[src/rtl/fp_pkg.sv]
// fp_pkg: shared binary32 definitions for the calculator datapath.
// Holds the FSM state encoding used by mul_seq, the IEEE-754 constants and
// field widths. No ports.
// Optional feature macro used by consumers: MUL_ROUND_EN (round-to-nearest-even).
package fp_pkg;

  localparam int EXP_W  = 8;
  localparam int FRAC_W = 23;

  localparam int                 FP_BIAS    = 127;
  localparam logic [31:0]        FP_QNAN    = 32'h7FC0_0000;
  localparam logic [EXP_W-1:0]   FP_EXP_MAX = 8'hFF;

  typedef logic [1:0] state_t;

  localparam state_t ST_IDLE = 2'd0;
  localparam state_t ST_MUL  = 2'd1;
  localparam state_t ST_NORM = 2'd2;
  localparam state_t ST_DONE = 2'd3;

endpackage

[src/rtl/mul_seq_if.sv]
// mul_seq_if: operand / result bundle of the sequential multiplier.
//   start      request, sampled by the multiplier only in IDLE
//   A, B       binary32 operands, captured on the accept edge
//   result     binary32 product, held until the next accepted start
//   overflow   exponent overflow flag
//   underflow  exponent underflow flag
//   enable     one-cycle done strobe
//   busy       multiplier not idle
// master: requester side; slave: multiplier side.
interface mul_seq_if;

  logic        start;
  logic [31:0] A;
  logic [31:0] B;
  logic [31:0] result;
  logic        overflow;
  logic        underflow;
  logic        enable;
  logic        busy;

  modport master (
    output start, A, B,
    input  result, overflow, underflow, enable, busy
  );

  modport slave (
    input  start, A, B,
    output result, overflow, underflow, enable, busy
  );

endinterface

[src/rtl/export_result_mul.sv]
// export_result_mul: combinational special-operand override for the
// multiplier output stage.
//   a_i, b_i        latched binary32 operands
//   temp_result_i   normalised / flag-forced product
//   result_o        final product
//   special_o       high when an operand special case replaced the product;
//                   the caller uses it to clear overflow/underflow
module export_result_mul
  import fp_pkg::*;
(
  input  logic [31:0] a_i,
  input  logic [31:0] b_i,
  input  logic [31:0] temp_result_i,
  output logic [31:0] result_o,
  output logic        special_o
);

  logic sign;
  logic a_nan, b_nan, a_inf, b_inf, a_zero, b_zero;

  always_comb begin
    sign   = a_i[31] ^ b_i[31];
    a_nan  = (a_i[30:23] == FP_EXP_MAX) && (a_i[22:0] != '0);
    b_nan  = (b_i[30:23] == FP_EXP_MAX) && (b_i[22:0] != '0);
    a_inf  = (a_i[30:23] == FP_EXP_MAX) && (a_i[22:0] == '0);
    b_inf  = (b_i[30:23] == FP_EXP_MAX) && (b_i[22:0] == '0);
    // exponent 0 covers true zero and denormals, which are flushed
    a_zero = (a_i[30:23] == '0);
    b_zero = (b_i[30:23] == '0);

    result_o  = temp_result_i;
    special_o = 1'b1;
    if (a_nan || b_nan || (a_inf && b_zero) || (b_inf && a_zero)) begin
      result_o = FP_QNAN;
    end else if (a_inf || b_inf) begin
      result_o = {sign, FP_EXP_MAX, {FRAC_W{1'b0}}};
    end else if (a_zero || b_zero) begin
      result_o = {sign, {EXP_W{1'b0}}, {FRAC_W{1'b0}}};
    end else begin
      special_o = 1'b0;
    end
  end

endmodule

[src/rtl/mul_seq.sv]
// mul_seq: sequential binary32 multiplier (radix-2 shift-add, 24 cycles,
// then one normalise/pack cycle). Fixed 26-clock latency from accept to
// the enable strobe.
//   CLK        rising-edge clock
//   RST        asynchronous active-low reset
//   bus        mul_seq_if slave: start, A, B in; result, overflow,
//              underflow, enable, busy out
// Build option: define MUL_ROUND_EN for round-to-nearest-even; otherwise
// the mantissa is truncated.
//
// state | meaning
// IDLE  | waiting for start; operands captured on accept
// MUL   | 24 shift-add iterations
// NORM  | normalise, exponent, special cases, register outputs
// DONE  | enable high for one cycle
module mul_seq
  import fp_pkg::*;
(
  input  logic        CLK,
  input  logic        RST,
  mul_seq_if.slave    bus
);

  localparam logic [9:0] BIAS10 = 10'(FP_BIAS);

  state_t      state_q, state_d;
  logic [31:0] a_q, a_d;
  logic [31:0] b_q, b_d;
  // Low half starts as the multiplier and is consumed from bit 0 while the
  // product bits shift in from above; the upper half is the accumulator.
  logic [47:0] p_q, p_d;
  logic [4:0]  cnt_q, cnt_d;
  logic [31:0] result_q, result_d;
  logic        ovf_q, ovf_d;
  logic        unf_q, unf_d;

  logic [24:0]        sum;
  logic [22:0]        frac_t, frac_n;
  logic [9:0]         e_raw;
  logic signed [9:0]  exp_n;
  logic               sign;
  logic [31:0]        temp_result, final_result;
  logic               ovf_n, unf_n, special;

  always_comb begin
    sign   = a_q[31] ^ b_q[31];
    frac_t = p_q[47] ? p_q[46:24] : p_q[45:23];
    e_raw  = ({2'b00, a_q[30:23]} + {2'b00, b_q[30:23]} + {9'd0, p_q[47]}) - BIAS10;
  end

`ifdef MUL_ROUND_EN
  logic        g_bit, r_bit, s_bit, rnd_up;
  logic [23:0] frac_rnd;

  always_comb begin
    g_bit    = p_q[47] ? p_q[23] : p_q[22];
    r_bit    = p_q[47] ? p_q[22] : p_q[21];
    s_bit    = p_q[47] ? (|p_q[21:0]) : (|p_q[20:0]);
    rnd_up   = g_bit & (r_bit | s_bit | frac_t[0]);
    frac_rnd = {1'b0, frac_t} + {23'd0, rnd_up};
    // carry-out leaves frac_rnd[22:0] at zero and bumps the exponent
    frac_n   = frac_rnd[22:0];
    exp_n    = $signed(e_raw + {9'd0, frac_rnd[23]});
  end
`else
  always_comb begin
    frac_n = frac_t;
    exp_n  = $signed(e_raw);
  end
`endif

  always_comb begin
    ovf_n = 1'b0;
    unf_n = 1'b0;
    temp_result = {sign, exp_n[7:0], frac_n};
    if (exp_n >= 10'sd255) begin
      ovf_n = 1'b1;
      temp_result = {sign, FP_EXP_MAX, {FRAC_W{1'b0}}};
    end else if (exp_n <= 10'sd0) begin
      unf_n = 1'b1;
      temp_result = {sign, {EXP_W{1'b0}}, {FRAC_W{1'b0}}};
    end
  end

  export_result_mul u_export (
    .a_i           (a_q),
    .b_i           (b_q),
    .temp_result_i (temp_result),
    .result_o      (final_result),
    .special_o     (special)
  );

  always_comb begin
    state_d  = state_q;
    a_d      = a_q;
    b_d      = b_q;
    p_d      = p_q;
    cnt_d    = cnt_q;
    result_d = result_q;
    ovf_d    = ovf_q;
    unf_d    = unf_q;
    sum      = {1'b0, p_q[47:24]} + {1'b0, 1'b1, a_q[22:0]};

    case (state_q)
      ST_IDLE: begin
        if (bus.start) begin
          state_d = ST_MUL;
          a_d     = bus.A;
          b_d     = bus.B;
          p_d     = {24'd0, 1'b1, bus.B[22:0]};
          cnt_d   = 5'd24;
        end
      end
      ST_MUL: begin
        if (p_q[0]) p_d = {sum, p_q[23:1]};
        else        p_d = {1'b0, p_q[47:1]};
        cnt_d = cnt_q - 5'd1;
        if (cnt_q == 5'd1) state_d = ST_NORM;
      end
      ST_NORM: begin
        result_d = final_result;
        ovf_d    = ovf_n & ~special;
        unf_d    = unf_n & ~special;
        state_d  = ST_DONE;
      end
      ST_DONE: begin
        state_d = ST_IDLE;
      end
      default: state_d = ST_IDLE;
    endcase
  end

  always_ff @(posedge CLK or negedge RST) begin
    if (!RST) begin
      state_q  <= ST_IDLE;
      a_q      <= '0;
      b_q      <= '0;
      p_q      <= '0;
      cnt_q    <= '0;
      result_q <= '0;
      ovf_q    <= 1'b0;
      unf_q    <= 1'b0;
    end else begin
      state_q  <= state_d;
      a_q      <= a_d;
      b_q      <= b_d;
      p_q      <= p_d;
      cnt_q    <= cnt_d;
      result_q <= result_d;
      ovf_q    <= ovf_d;
      unf_q    <= unf_d;
    end
  end

  assign bus.result    = result_q;
  assign bus.overflow  = ovf_q;
  assign bus.underflow = unf_q;
  assign bus.enable    = (state_q == ST_DONE);
  assign bus.busy      = (state_q != ST_IDLE);

endmodule

[src/flat_wrapper.sv]
// flat-port wrapper written by rule: the top's interface ports become plain ports
module mul_seq_flat import fp_pkg::*;
  (CLK, RST, bus_start, bus_A, bus_B, bus_result, bus_overflow, bus_underflow, bus_enable, bus_busy);
  mul_seq_if bus_i ();
  input  logic CLK;
  input  logic RST;
  input wire logic [$bits(bus_i.start)-1:0] bus_start;
  input wire logic [$bits(bus_i.A)-1:0] bus_A;
  input wire logic [$bits(bus_i.B)-1:0] bus_B;
  output wire logic [$bits(bus_i.result)-1:0] bus_result;
  output wire logic [$bits(bus_i.overflow)-1:0] bus_overflow;
  output wire logic [$bits(bus_i.underflow)-1:0] bus_underflow;
  output wire logic [$bits(bus_i.enable)-1:0] bus_enable;
  output wire logic [$bits(bus_i.busy)-1:0] bus_busy;
  assign bus_i.start = bus_start;
  assign bus_i.A = bus_A;
  assign bus_i.B = bus_B;
  assign bus_result = bus_i.result;
  assign bus_overflow = bus_i.overflow;
  assign bus_underflow = bus_i.underflow;
  assign bus_enable = bus_i.enable;
  assign bus_busy = bus_i.busy;
  mul_seq u_core (.CLK(CLK), .RST(RST), .bus(bus_i));
endmodule
[config.mk]
export PLATFORM = ihp-sg13g2
export DESIGN_NAME = mul_seq_flat
export DESIGN_NICKNAME = d
export VERILOG_FILES = /design/src/rtl/fp_pkg.sv /design/src/rtl/mul_seq_if.sv /design/src/rtl/export_result_mul.sv /design/src/rtl/mul_seq.sv /design/src/flat_wrapper.sv
export SDC_FILE = /design/constraint.sdc
export NUM_CORES = 1
export LEC_CHECK = 0
export ABC_AREA = 1
export BUFFER_PORTS_ARGS = -buffer_cell sg13g2_buf_2
export CORE_AREA = 35 35 282 285
export DETAILED_ROUTE_END_ITERATION = 7
export DIE_AREA = 0 0 317 320
export PLACE_DENSITY_LB_ADDON = 0.25
export SETUP_SLACK_MARGIN = 0.15
export SYNTH_ARGS = -nofsm -noshare
export SYNTH_HDL_FRONTEND = slang
export SYNTH_SLANG_ARGS = --single-unit
[constraint.sdc]
create_clock -name CLK -period 3.5 [get_ports CLK]
set_input_delay 0.875 -clock CLK [delete_from_list [all_inputs] [get_ports CLK]]
set_output_delay 0.875 -clock CLK [all_outputs]
set_load 0.005 [all_outputs]
* Yosys cells after proc, flatten, opt, wreduce, memory -nomap -nowiden
Index checks and enable logic that the tools add are counted.
** Operators by class
- Mux-type cells :: 20
- Multipliers :: 0
- Shifts and indexed selects :: 0
- Add/subtract/negate cells :: 5
- Equality and inequality tests :: 8
- Div/mod/pow operators :: 0
- Reductions and logical operators :: 23
- Bitwise gates (word level) :: 4
- Magnitude comparators :: 2
** Operators with widths (count)
- $mux 31 :: 4
- $mux 48 :: 2
- $pmux 48 s2 :: 1
- $logic_not 23->1 :: 2
- $reduce_bool 23->1 :: 2
- $mux 32 :: 1
- $add 24x24->25 :: 1
- $mux 23 :: 1
- $eq 8x8->1 const B :: 2
- $logic_not 8->1 :: 2
- $add 10x1->10 :: 1
- $ge 10x9->1 const B :: 1
- $le 10x1->1 const B :: 1
- $pmux 5 s2 :: 1
- $sub 10x7->10 const B :: 1
- $add 8x8->9 :: 1
- $pmux 2 s4 :: 1
- $logic_and 1x1->1 :: 6
- $mux 1 :: 6
- $reduce_and 2->1 :: 3
- $eq 5x1->1 const B :: 1
- $logic_or 1x1->1 :: 5
- $mux 5 :: 1
- $sub 5x1->5 const B :: 1
- 10 further kinds :: 14
** Storage, ports and cells
- RAM bits :: 0
- ROM bits :: 0
- Bits in registers :: 153
- Output and inout bits :: 36
- Input port bits :: 67
- Memories kept :: 0
- Logic and storage cells :: 70
- Bits in latches :: 0

* Longest topological paths before layout
Gate-level depths: netlist of the first run.
- Depth in word-level cells :: 9
- Gate-level depth with buffers :: 29
- Mapped depth without buffers :: 29

* Hierarchy
A second synthesis of the first run with hierarchy kept.
** Unflattened totals
- Cell total of the unflattened synthesis :: 1084
- Area, all modules :: 16186.2 um^2
** By module, submodules not included
- mul_seq :: cells an instance 922, seq. area each 7495.3 um^2, times used 1, area an instance 14763.7 um^2
- export_result_mul :: cells an instance 162, seq. area each 0.0 um^2, times used 1, area an instance 1422.5 um^2

* Worst setup path after synthesis of the first run
No wires, ideal clock.
- Kind :: flip-flop to flip-flop
- Start :: register u_core.a_q[24]
- End :: register u_core.result_q[10] (netlist: u_core.bus.result[10])
- Setup slack :: 1495 ps
- Clock period less this slack :: 2005 ps
- Data arrival time :: 1876 ps
- Library setup time :: 128 ps
- Cell stages (with the launch flop) :: 21
- Data required time :: 3372 ps
- Buffers on the path :: 2
- Cells stage by stage :: dfrbpq_1 -> xor2_1 -> nand2b_1 -> o21ai_1 -> nand2_2 -> o21ai_1 -> nand2_2 -> o21ai_1 -> nand2_2 -> o21ai_1 -> nand2_2 -> o21ai_1 -> xor2_1 -> nand2_2 -> nor2_1 -> nor2_1 -> a221oi_1 -> buf_2 -> buf_8 -> nand3_1 -> o21ai_1
** On the way
- Word-level cells in the longest chain between the ends :: 9
- Elaborated cells between the ends (all ways) :: 21
- Those cells by class :: add/sub: 3; order compare: 2; eq/ne: 1; mux: 5; reduce/logical: 10
** RTL lines
- start: declaration :: line mul_seq.sv:27 : logic [31:0] a_q, a_d;
- start signal: assignment :: line mul_seq.sv:136 : a_q <= '0;
- start signal: assignment :: line mul_seq.sv:145 : a_q <= a_d;
- $add 8x8->9 :: line mul_seq.sv:48 : e_raw = ({2'b00, a_q[30:23]} + {2'b00, b_q[30:23]} + {9'd0, p_q[47]}) - BIAS10;
- $add 10x1->10 :: line mul_seq.sv:48
- $sub 10x7->10 :: line mul_seq.sv:48
- $le 10x1->1 :: line mul_seq.sv:79 : end else if (exp_n <= 10'sd0) begin
- $mux 31 :: line mul_seq.sv:79
- $mux 31 :: line mul_seq.sv:76 : if (exp_n >= 10'sd255) begin
- $mux 31 :: line export_result_mul.sv:37 : end else if (a_zero || b_zero) begin
- $mux 31 :: line export_result_mul.sv:35 : end else if (a_inf || b_inf) begin
- $mux 32 * :: line export_result_mul.sv:33 : if (a_nan || b_nan || (a_inf && b_zero) || (b_inf && a_zero)) begin
- end signal: assignment :: line mul_seq.sv:149 : result_q <= result_d;
- end: declaration :: line mul_seq.sv:33 : logic [31:0] result_q, result_d;
Mark *: on every way between the ends. The rest lies on a longest branch, timed or not.
A chain may end at the register's enable or synchronous reset.

* Final worst setup path of the first run
- Start :: register u_core.b_q[24]
- End :: register u_core.result_q[17] (netlist: u_core.bus.result[17])
** On the way
- Word-level cells in the longest chain between the ends :: 9
- Elaborated cells between the ends (all ways) :: 21
- Those cells by class :: add/sub: 3; order compare: 2; eq/ne: 1; mux: 5; reduce/logical: 10
** RTL lines
- start: declaration :: line mul_seq.sv:28 : logic [31:0] b_q, b_d;
- start signal: assignment :: line mul_seq.sv:137 : b_q <= '0;
- start signal: assignment :: line mul_seq.sv:146 : b_q <= b_d;
- $add 8x8->9 :: line mul_seq.sv:48
- $add 10x1->10 :: line mul_seq.sv:48
- $sub 10x7->10 :: line mul_seq.sv:48
- $le 10x1->1 :: line mul_seq.sv:79
- $mux 31 :: line mul_seq.sv:79
- $mux 31 :: line mul_seq.sv:76
- $mux 31 :: line export_result_mul.sv:37
- $mux 31 :: line export_result_mul.sv:35
- $mux 32 * :: line export_result_mul.sv:33
Marked as above.

==> results of run 1 <==
## state kept, by name, indices dropped and copies added, names as in the netlist
register / cells
u_core.p_q: 48
u_core.a_q: 32
u_core.b_q: 32
u_core.bus.result: 32
u_core.cnt_q: 5
u_core.state_q: 2
u_core.bus.overflow: 1
u_core.bus.underflow: 1
## per-layer routing
metal	vias to the layer above	part of all wire, %	GRT usage, %
Metal1	3786	-	-
Metal2	3198	51	10.7
Metal3	68	47	7.84
Metal4	0	1.5	0
Metal5	-	0	0
## worst paths after layout
check	from	to	slack [ns]	depth (start not counted)
min in group asynchronous	RST	u_core.b_q[29]$_DFFE_PN0P_	0.77	1
worst max register to register	u_core.b_q[24]$_DFFE_PN0P_	u_core.bus.result[17]$_DFFE_PN0P_	0.82	19
worst min-delay path	u_core.bus.result[3]$_DFFE_PN0P_	u_core.bus.result[3]$_DFFE_PN0P_	0.29	2
worst min register to register	u_core.bus.result[3]$_DFFE_PN0P_	u_core.bus.result[3]$_DFFE_PN0P_	0.29	2
worst max-delay path	u_core.b_q[24]$_DFFE_PN0P_	u_core.bus.result[17]$_DFFE_PN0P_	0.82	19
max in group asynchronous	RST	u_core.bus.result[23]$_DFFE_PN0P_	1.96	4
## through the flow
step / area (µm²) / utilization (%) / cells
floorplan: 15100 / - / 1001
global placement: 16200 / 26.7 / 1142
detailed placement: 16200 / 26.7 / 1142
CTS: 17700 / 29.2 / 1198
global route: 17700 / 29.2 / 1198
finish: 17700 / 29.2 / 1198
## power by group through the flow
stage	Sequential [µW]	Combinational, µW	Clock, µW
after floorplan	3770	2680	0
after global placement	3910	3380	0
after detailed placement	3910	3380	0
after CTS	3890	3410	2020
after global routing	3960	3860	2110
final	3880	3360	2000
## worst reg2reg max path: cells and delay by family, from the launching register on
family | cells | stage delay, ns
buffers and inverters | 1 | 0.29
AND/OR/NAND/NOR | 9 | 0.76
XOR/XNOR | 2 | 0.34
AO/OA/AOI/OAI | 7 | 0.94
flip-flops | 1 | 0.20
## cell type report
type	instances	area (µm²)	share of cell area [%]
Clock inverter	7	38.1	0.215
Timing Repair Buffer	186	1540	8.68
Sequential cell	153	7500	42.4
Inverter	115	635	3.59
Multi-Input combinational cell	688	6490	36.7
Clock buffer	49	1500	8.50
## logic make-up (layout without fill, tap and decap cells)
| kind of cell | Yosys count | count (layout) |
|---|---|---|
| flip-flops | 153 | 153 |
| AND/OR/NAND/NOR | 398 | 398 |
| buffers and inverters | 160 | 357 |
| XOR/XNOR | 39 | 39 |
| multiplexers | 42 | 42 |
| AO/OA/AOI/OAI | 209 | 209 |
## Yosys cell counts, types with 2 or more instances
cell,number
nand2_1,202
dfrbpq_1,153
o21ai_1,118
inv_1,110
a21oi_1,72
nor2_1,62
nand3_1,45
mux2_1,41
buf_1,34
nand2b_1,31
xor2_1,21
nor4_1,19
xnor2_1,18
nand2_2,14
a22oi_1,12
nor2b_1,7
a21o_1,6
buf_8,6
nor3_1,6
inv_2,5
buf_4,3
nand4_1,3
and2_1,2
buf_2,2
nand3b_1,2
or2_1,2
==> results.toml, run 1 <==
[status]
status = "complete, but fails checks"
violations = "fanout limit"

[route]
drtIter0Drc = 304
drcViolationCount = 0
wl_metal4_um = 537
avgRoutedWirePerCell_um = 29.5
ant_nets = 0
vias = 7052
drt-metal2-wl_mm = 18.1
wirelength_mm = 35.4
drt-vias-per-instance = 5.89
drtPass1Iterations = 4
dr_wl_metal3_mm = 16.8

[layout]
syn2layout_area_growth_pct = 17.4
most-common-layout-cells = "nand2_1 (202), dfrbpq_1 (153), o21ai_1 (118)"
drive_above_1_share_pct = 14.4
final_common_cell = "nand2_1"
antenna_cells = 0
fillers = 4120
final_nets = 1260

[global_route]
antenna_found_initial = 0
grt_start_max_net_pins = 17
grt_pass1_wl_mm = 53.6
overflow = 0
grt_usage_pct = 4.57
grt_pass1_vias = 7556

[floorplanning]
dieArea_um2 = 101000
ioPinCount = 103
core_um2 = 60600
die_y_um = 320
start_util_pct = 24.9
std_cell_rows = 65
nWellTaps = 0
fp.dieW_um = 317

[power_and_ir_drop]
p_per_area_nw_per_um2 = 522
intPower_uw = 6250
swShare_pct = 32.3
clock_power_share_pct = 21.6
seq_power_share_pct = 42.0
combPwrFrac_pct = 36.4
peakVddDrop_mv = 7.77
power_uw = 9230
p_leak_uw = 2.77
power.switching_uw = 2980

[logic_synthesis]
synth_compound_area_share_pct = 12.9
avgSynthCellArea_um2 = 15.1
post_synth_num_cell_types = 31
yosysSeqAreaShare_pct = 49.7
synth-simple-area-share_pct = 21.3
ys_ff_latch = 153
synthTopCellsByArea = "dfrbpq_1 (50%), nand2_1 (9.7%), o21ai_1 (7.1%), mux2_1 (4.9%), a21oi_1 (4.3%)"
synthesis.nets = 1068
ys.flop_type = "dfrbpq_1"
synth_cells = 1001
synth_xor_xnor_area_share_pct = 3.76
synth_top_area_cell = "dfrbpq_1"
syn_area_um2 = 15100
synth_comb_area_leader = "simple AND/OR/NAND/NOR gates"
synthMuxAreaShare_pct = 5.07
ys.warnings.count = 1
yosysTopAreaCellShare_pct = 49.7

[clock_network]
clk_latency_ns = 0.38
cts_buffer_depth = 3
postCtsSetupRepairBufs = 0
clkSlewWorstSetupHoldPaths_ns = 0.03
h-tree-depth = 5
ctsResizeCount = 0
cts.hold.buffers_added = 0
cts.root.buffer_cell = "buf_8"
cts_buffers = 49
cts_num_sinks = 153
cts_tree = "built"

[critical_path]
end_kind = "register"
worst-path-buf-inv = 1
critical_path.slowest_cell = "a221oi_1"
start_kind = "register"
crit_family = "compound AO/OA/AOI/OAI gates"
cp.arrival_ns = 2.91
cp.required_ns = 3.73
cp_max_fo = 8
path_common_cell = "o21ai_1"
cp_cell_sequence = "xor2_1 -> nand2b_1 -> o21ai_1 -> nand2_2 -> o21ai_1 -> nand2_2 -> o21ai_1 -> nand2_2 -> o21ai_1 -> nand2_2 -> o21ai_1 -> xor2_1 -> nand2_2 -> nor2_1 -> nor2_1 -> a221oi_1 -> buf_1 -> nand3_1 -> o21ai_1"
cp_slowest_stage_delay_ns = 0.43
critPathKind = "register to register"

[sta]
clock-skew-final_ns = 0.0213
holdWs_ns = 0.287
rsz0062_at_grt = "no"
slew_violations = 0
period_share_pct = 76.6
finalSetupViolCount = 0
fin_crit_ns = 2.68
finalSetupTns_ns = 0
hold_viol = 0
drv_fanout = 1
worstMarginPinSlew_ns = 0.509
worst_slack_ns = 0.819
max_freq_mhz = 373
maxSlewHeadroom_pct = 79.7

[placement]
dp_hpwl_mm = 28.5
gp_congestion = 0.496
port_buffers = 102
pre_cts_ws_ns = 0.821

[flow_run]
drv_cap = 0

[min_path]
min_path_type = "register to register"
Note: power is estimated with default switching activity, not from simulation.
==> run 2: changes to the inputs <==
==> constraint.sdc (replaced) <==
create_clock -name CLK -period 2.7 [get_ports CLK]
set_input_delay 0.675 -clock CLK [delete_from_list [all_inputs] [get_ports CLK]]
set_output_delay 0.675 -clock CLK [all_outputs]
set_load 0.005 [all_outputs]
==> run 2 against run 1 <==
The flow still finishes with violations (fanout limit); via count down 0.27%; die area did not move; non-clock buffer count increased by 6; first-iteration DRC count decreased by 20%; sequential share of layout area is 0.18 points lower; combinational power increased by 33%; largest power group unchanged; flip-flop and latch count stayed put; critical path depth rose by 1; global-route usage is essentially flat; hold slack got worse by 0.0033 ns; clock skew decreased by 0.0074 ns.
==> results.toml, run 2 (same netlist as run 1, synthesis figures left out) <==
[global_route]
grt_start_max_net_pins = 17
overflow = 0
grt_pass1_wl_mm = 52.7
grt_pass1_vias = 7522
grt_usage_pct = 4.52
antenna_found_initial = 0

[critical_path]
cp_slowest_stage_delay_ns = 0.21
end_kind = "register"
cp.required_ns = 2.93
critical_path.slowest_cell = "xor2_1"
path_common_cell = "o21ai_1"
cp_cell_sequence = "xor2_1 -> nand2b_1 -> o21ai_1 -> nand2_2 -> o21ai_1 -> nand2_2 -> o21ai_1 -> nand2_2 -> o21ai_1 -> nand2_2 -> o21ai_1 -> xor2_1 -> nand2_2 -> nor2_1 -> nor2_1 -> a221oi_1 -> buf_2 -> buf_4 -> nand3_1 -> o21ai_1"
crit_family = "simple AND/OR/NAND/NOR gates"
worst-path-buf-inv = 2
start_kind = "register"
critPathKind = "register to register"
cp.arrival_ns = 2.55
regToRegSetupSlack_ns = 0.39
cp_max_fo = 8

[power_and_ir_drop]
swShare_pct = 32.1
clock_power_share_pct = 21.2
intPower_uw = 8200
peakVddDrop_mv = 30.4
p_leak_uw = 2.76
power_uw = 12100
power.switching_uw = 3880
combPwrFrac_pct = 37.1
p_per_area_nw_per_um2 = 680
seq_power_share_pct = 41.7

[route]
ant_nets = 0
drcViolationCount = 0
dr_wl_metal3_mm = 16.8
vias = 7033
drtPass1Iterations = 4
drt-vias-per-instance = 5.84
drtIter0Drc = 242
wirelength_mm = 35.3
wl_metal4_um = 267
drt-metal2-wl_mm = 18.2
avgRoutedWirePerCell_um = 29.3

[sta]
holdWs_ns = 0.283
maxSlewHeadroom_pct = 78.9
drv_fanout = 1
finalSetupTns_ns = 0
clock-skew-final_ns = 0.0139
finalSetupViolCount = 0
period_share_pct = 85.7
hold_viol = 0
worstMarginPinSlew_ns = 0.530
fin_crit_ns = 2.31
max_freq_mhz = 432
rsz0062_at_grt = "no"
slew_violations = 0

[clock_network]
cts_num_sinks = 153
cts_tree = "built"
h-tree-depth = 5
cts.hold.buffers_added = 0
clkSlewWorstSetupHoldPaths_ns = 0.03
cts.root.buffer_cell = "buf_8"
clk_latency_ns = 0.38
cts_buffer_depth = 3
cts_buffers = 49

[placement]
placed_area_um2 = 16200
gp_congestion = 0.496
port_buffers = 102
dp_hpwl_mm = 28.7

[layout]
regMostFlops = "u_core.p_q"
syn2layout_area_growth_pct = 18.0
largest_register_ffs = 48
antenna_cells = 0
most-common-layout-cells = "nand2_1 (201), dfrbpq_1 (153), o21ai_1 (118)"
final_common_cell = "nand2_1"
fin_area_um2 = 17800
final_nets = 1266
drive_above_1_share_pct = 15.3
fillers = 4129

[floorplanning]
ioPinCount = 103
fp.dieW_um = 317
nWellTaps = 0
core_um2 = 60600
die_y_um = 320
std_cell_rows = 65
start_util_pct = 24.9
dieArea_um2 = 101000

[status]
status = "complete, but fails checks"
violations = "fanout limit"

[min_path]
min_path_type = "register to register"

[flow_run]
drv_cap = 0
-- run 2: layer usage --
layer,up-vias,share of wire (%),global-route usage (%)
Metal5,-,0.048,0
Metal4,2,0.76,0
Metal3,72,48,7.89
Metal2,3158,52,10.4
Metal1,3801,-,-
-- run 2: final cells by class --
cell class                      instances  area (µm²)  share of cell area (%)
Multi-Input combinational cell        688        6490                    36.5
Timing Repair Buffer                  192        1610                    9.05
Sequential cell                       153        7500                    42.2
Clock inverter                          7        38.1                   0.214
Clock buffer                           49        1500                    8.46
Inverter                              115         635                    3.57
-- run 2: path summary, 6_finish.rpt --
check	start	to	cells past startpoint
setup reg to reg	u_core.b_q[24]$_DFFE_PN0P_	u_core.bus.result[19]$_DFFE_PN0P_	20
min in group asynchronous	RST	u_core.a_q[5]$_DFFE_PN0P_	1
hold reg to reg	u_core.bus.result[10]$_DFFE_PN0P_	u_core.bus.result[10]$_DFFE_PN0P_	2
hold / removal	u_core.bus.result[10]$_DFFE_PN0P_	u_core.bus.result[10]$_DFFE_PN0P_	2
max in group asynchronous	RST	u_core.p_q[45]$_DFFE_PN0P_	4
setup / recovery	u_core.b_q[24]$_DFFE_PN0P_	u_core.bus.result[19]$_DFFE_PN0P_	20
-- run 2: power by group through the flow --
stage               clock [µW]  sequential, µW  combinational, µW
finish                    2560            5040               4480
global route              2710            5140               5110
CTS                       2600            5050               4470
detailed placement           0            5070               4440
global placement             0            5070               4430
floorplan                    0            4890               3480
-- run 2: per-stage QoR --
step                utilization, %  setup WS (ns)  cells
finish                        29.3          0.386   1204
global route                  29.3          0.119   1204
CTS                           29.2          0.220   1198
detailed placement            26.7          0.275   1142
global placement              26.7          0.318   1142
floorplan                        -          0.695   1001
-- run 2: worst min-delay path, stage by stage (launching register included) --
cell	delay, ns
dfrbpq_1	0.17
nand2_1	0.04
o21ai_1	0.04
-- run 2: timing repair --
item                       in CTS  in global routing
setup endpoints to repair       0                 23
setup buffers                   0                  6
resized for setup               0                  2
==> run 3: changes to the inputs <==
--- a/config.mk
+++ b/config.mk
@@ -5,11 +5,10 @@
 export SDC_FILE = /design/constraint.sdc
 export NUM_CORES = 1
 export LEC_CHECK = 0
-export ABC_AREA = 1
 export BUFFER_PORTS_ARGS = -buffer_cell sg13g2_buf_2
-export CORE_AREA = 35 35 282 285
+export CORE_AREA = 35 35 296 299
 export DETAILED_ROUTE_END_ITERATION = 7
-export DIE_AREA = 0 0 317 320
+export DIE_AREA = 0 0 331 334
 export PLACE_DENSITY_LB_ADDON = 0.25
 export SETUP_SLACK_MARGIN = 0.15
 export SYNTH_ARGS = -nofsm -noshare
==> run 3 against run 2 <==
The flow still finishes with violations (fanout limit); flip-flop and latch count is the same; global-route usage is essentially flat; largest power group unchanged; critical path depth is 6 lower; setup slack better by 0.075 ns; critical endpoint is now u_core.bus.result[4]$_DFFE_PN0P_; maximum frequency grew 3.4%; clock skew grew 0.00056 ns; utilization is 1.6 points lower.
==> results.toml, run 3 <==
[layout]
fillers = 4625
largest_register_ffs = 48
regMostFlops = "u_core.p_q"
multi_input_area_um2 = 7770
final_common_cell = "dfrbpq_1"
fin_area_um2 = 18900
syn2layout_area_growth_pct = 12.2
drive_above_1_share_pct = 16.4
seq_area_um2 = 7500
layout.cells.non_filler = 1183
final_nets = 1245
most-common-layout-cells = "dfrbpq_1 (153), buf_2 (109), buf_1 (103)"
antenna_cells = 0

[critical_path]
crit_family = "simple AND/OR/NAND/NOR gates"
cp.arrival_ns = 2.49
cp_cell_sequence = "a21o_1 -> a221oi_1 -> buf_1 -> or3_2 -> and4_1 -> nor3_1 -> o21ai_1 -> a221oi_1 -> nor3_2 -> nand3_1 -> buf_2 -> buf_1 -> nor3_2 -> a21o_1"
start_kind = "register"
cp_max_fo = 8
critPathKind = "register to register"
critPathLaunch = "u_core.b_q[24]$_DFFE_PN0P_"
r2r-start = "u_core.b_q[24]$_DFFE_PN0P_"
worst-path-buf-inv = 3
cp_slowest_stage_delay_ns = 0.22
critical_path.slowest_cell = "dfrbpq_1"
end_kind = "register"
cp.required_ns = 2.95

[global_route]
antenna_found_initial = 0
grt_usage_pct = 4.54
grt_start_max_net_pins = 17
grt_pass1_wl_mm = 57.3
grt_pass1_vias = 7954
overflow = 0

[flow_run]
drv_cap = 0

[clock_network]
clk_latency_ns = 0.38
cts_buffer_depth = 3
h-tree-depth = 5
cts.root.buffer_cell = "buf_8"
clkSlewWorstSetupHoldPaths_ns = 0.03
cts_tree = "built"
cts_num_sinks = 153
cts_buffers = 49

[power_and_ir_drop]
peakVddDrop_mv = 12.8
p_leak_uw = 3.16
p_per_area_nw_per_um2 = 618
power_uw = 11700

[route]
avgRoutedWirePerCell_um = 32.5
wl_metal4_um = 484
drcViolationCount = 0
ant_nets = 0
vias = 7469
drtIter0Drc = 241
drt-metal2-wl_mm = 20.4
wirelength_mm = 38.4
dr_wl_metal3_mm = 17.5
drt-vias-per-instance = 6.31
drtPass1Iterations = 5

[sta]
finalSetupTns_ns = 0
drv_fanout = 1
max_freq_mhz = 447
period_share_pct = 82.9
clock-skew-final_ns = 0.0145
fin_crit_ns = 2.24
worstMarginPinSlew_ns = 0.495
rsz0062_at_grt = "no"
finalSetupViolCount = 0
maxSlewHeadroom_pct = 80.3
slew_violations = 0
hold_viol = 0

[placement]
gp_congestion = 0.496
dp_cells = 1126
placed_area_um2 = 17300
port_buffers = 102
dp_hpwl_mm = 30.5

[floorplanning]
core_um2 = 68000
die_y_um = 334
start_util_pct = 24.7
std_cell_rows = 69
fp.dieW_um = 331
ioPinCount = 103
dieArea_um2 = 111000
nWellTaps = 0

[min_path]
min_path_type = "register to register"
hold_start = "u_core.p_q[22]$_DFFE_PN0P_"

[logic_synthesis]
post_synth_num_cell_types = 38
ys.warnings.count = 1
synth_cells = 1025
synthTopCellsByCount = "dfrbpq_1 (153), nand2_1 (95), o21ai_1 (78), buf_1 (72)"
synthTopCellsByArea = "dfrbpq_1 (45%), mux2_1 (7.4%), o21ai_1 (4.2%), nand2_1 (4.1%), a21oi_1 (3.7%)"
synthesis.nets = 1092
avgSynthCellArea_um2 = 16.4
ys.flop_type = "dfrbpq_1"
yosysSeqAreaShare_pct = 44.6
synth.most_common_cell = "dfrbpq_1"
synth_top_area_cell = "dfrbpq_1"
syn_area_um2 = 16800
yosysTopAreaCellShare_pct = 44.6
ys_ff_latch = 153

[status]
status = "complete, but fails checks"
violations = "fanout limit"
run 3: cell types whose count changed after synthesis, moves of 18 or more:
cell and delta:
a21o_1 +28, a221oi_1 +22, and2_1 +50, buf_1 +38, inv_1 -64, mux2_1 +28, nand2_1 -107, nand2b_1 -22
nand3_1 -27, nor3_1 +18, nor3_2 +20, o21ai_1 -40, xnor2_1 +19
run 3: worst paths after layout:
check	end	slack, ns	cells past startpoint
max	u_core.bus.result[4]$_DFFE_PN0P_	0.46	14
min	u_core.p_q[22]$_DFFE_PN0P_	0.28	2
max reg2reg	u_core.bus.result[4]$_DFFE_PN0P_	0.46	14
min reg2reg	u_core.p_q[22]$_DFFE_PN0P_	0.28	2
max in group asynchronous	u_core.a_q[8]$_DFFE_PN0P_	1.44	4
min in group asynchronous	u_core.bus.result[0]$_DFFE_PN0P_	0.77	2
run 3: cell families after synthesis:
kind of cell,after synthesis,share of synthesized area [%]
AND/OR/NAND/NOR,355,19.6
multiplexers,71,7.68
flip-flops,153,44.6
XOR/XNOR,54,4.66
buffers and inverters,161,9.22
AO/OA/AOI/OAI,231,14.3
run 3: area by class of cell:
cell class	instances	share of cell area, %
Clock buffer	49	7.97
Clock inverter	7	0.202
Inverter	48	1.40
Multi-Input combinational cell	711	41.2
Sequential cell	153	39.7
Timing Repair Buffer	215	9.53
run 3: stage by stage:
stage	util [%]	hold slack (ns)	worst slack, ns
2_1_floorplan	-	0.262	0.779
3_3_place_gp	25.5	0.271	0.538
3_5_place_dp	25.5	0.275	0.492
4_1_cts	27.7	0.284	0.437
5_1_grt	27.8	0.295	0.203
6_report	27.8	0.280	0.462
run 3: repair_timing:
| item | 4_1_cts | 5_1_grt |
|---|---|---|
| setup buffers | 0 | 1 |
| setup endpoints to repair | 0 | 1 |
| hold buffers | 0 | 0 |
| gates resized for setup | 0 | 0 |
run 3: power by group:
part	switching, µW	internal [µW]
logic	2150	1820
clock network	830	1760
registers	660	4440
total	3640	8030
run 3: metal layers:
| layer | vias up | GRT usage (%) | part of all wire, % |
|---|---|---|---|
| Metal2 | 3401 | 10.8 | 53 |
| Metal3 | 103 | 7.59 | 46 |
| Metal4 | 2 | 0.0189 | 1.3 |
| Metal5 | - | 0 | 0.016 |
| Metal1 | 3963 | - | - |
run 3: worst reg2reg max path: stages (launching register included):
cell and delay, ns:
dfrbpq_1 0.22, a21o_1 0.14, a221oi_1 0.17, buf_1 0.17, or3_2 0.12, and4_1 0.21, nor3_1 0.07, o21ai_1 0.07
a221oi_1 0.08, nor3_2 0.18, nand3_1 0.10, buf_2 0.15, buf_1 0.22, nor3_2 0.13, a21o_1 0.09
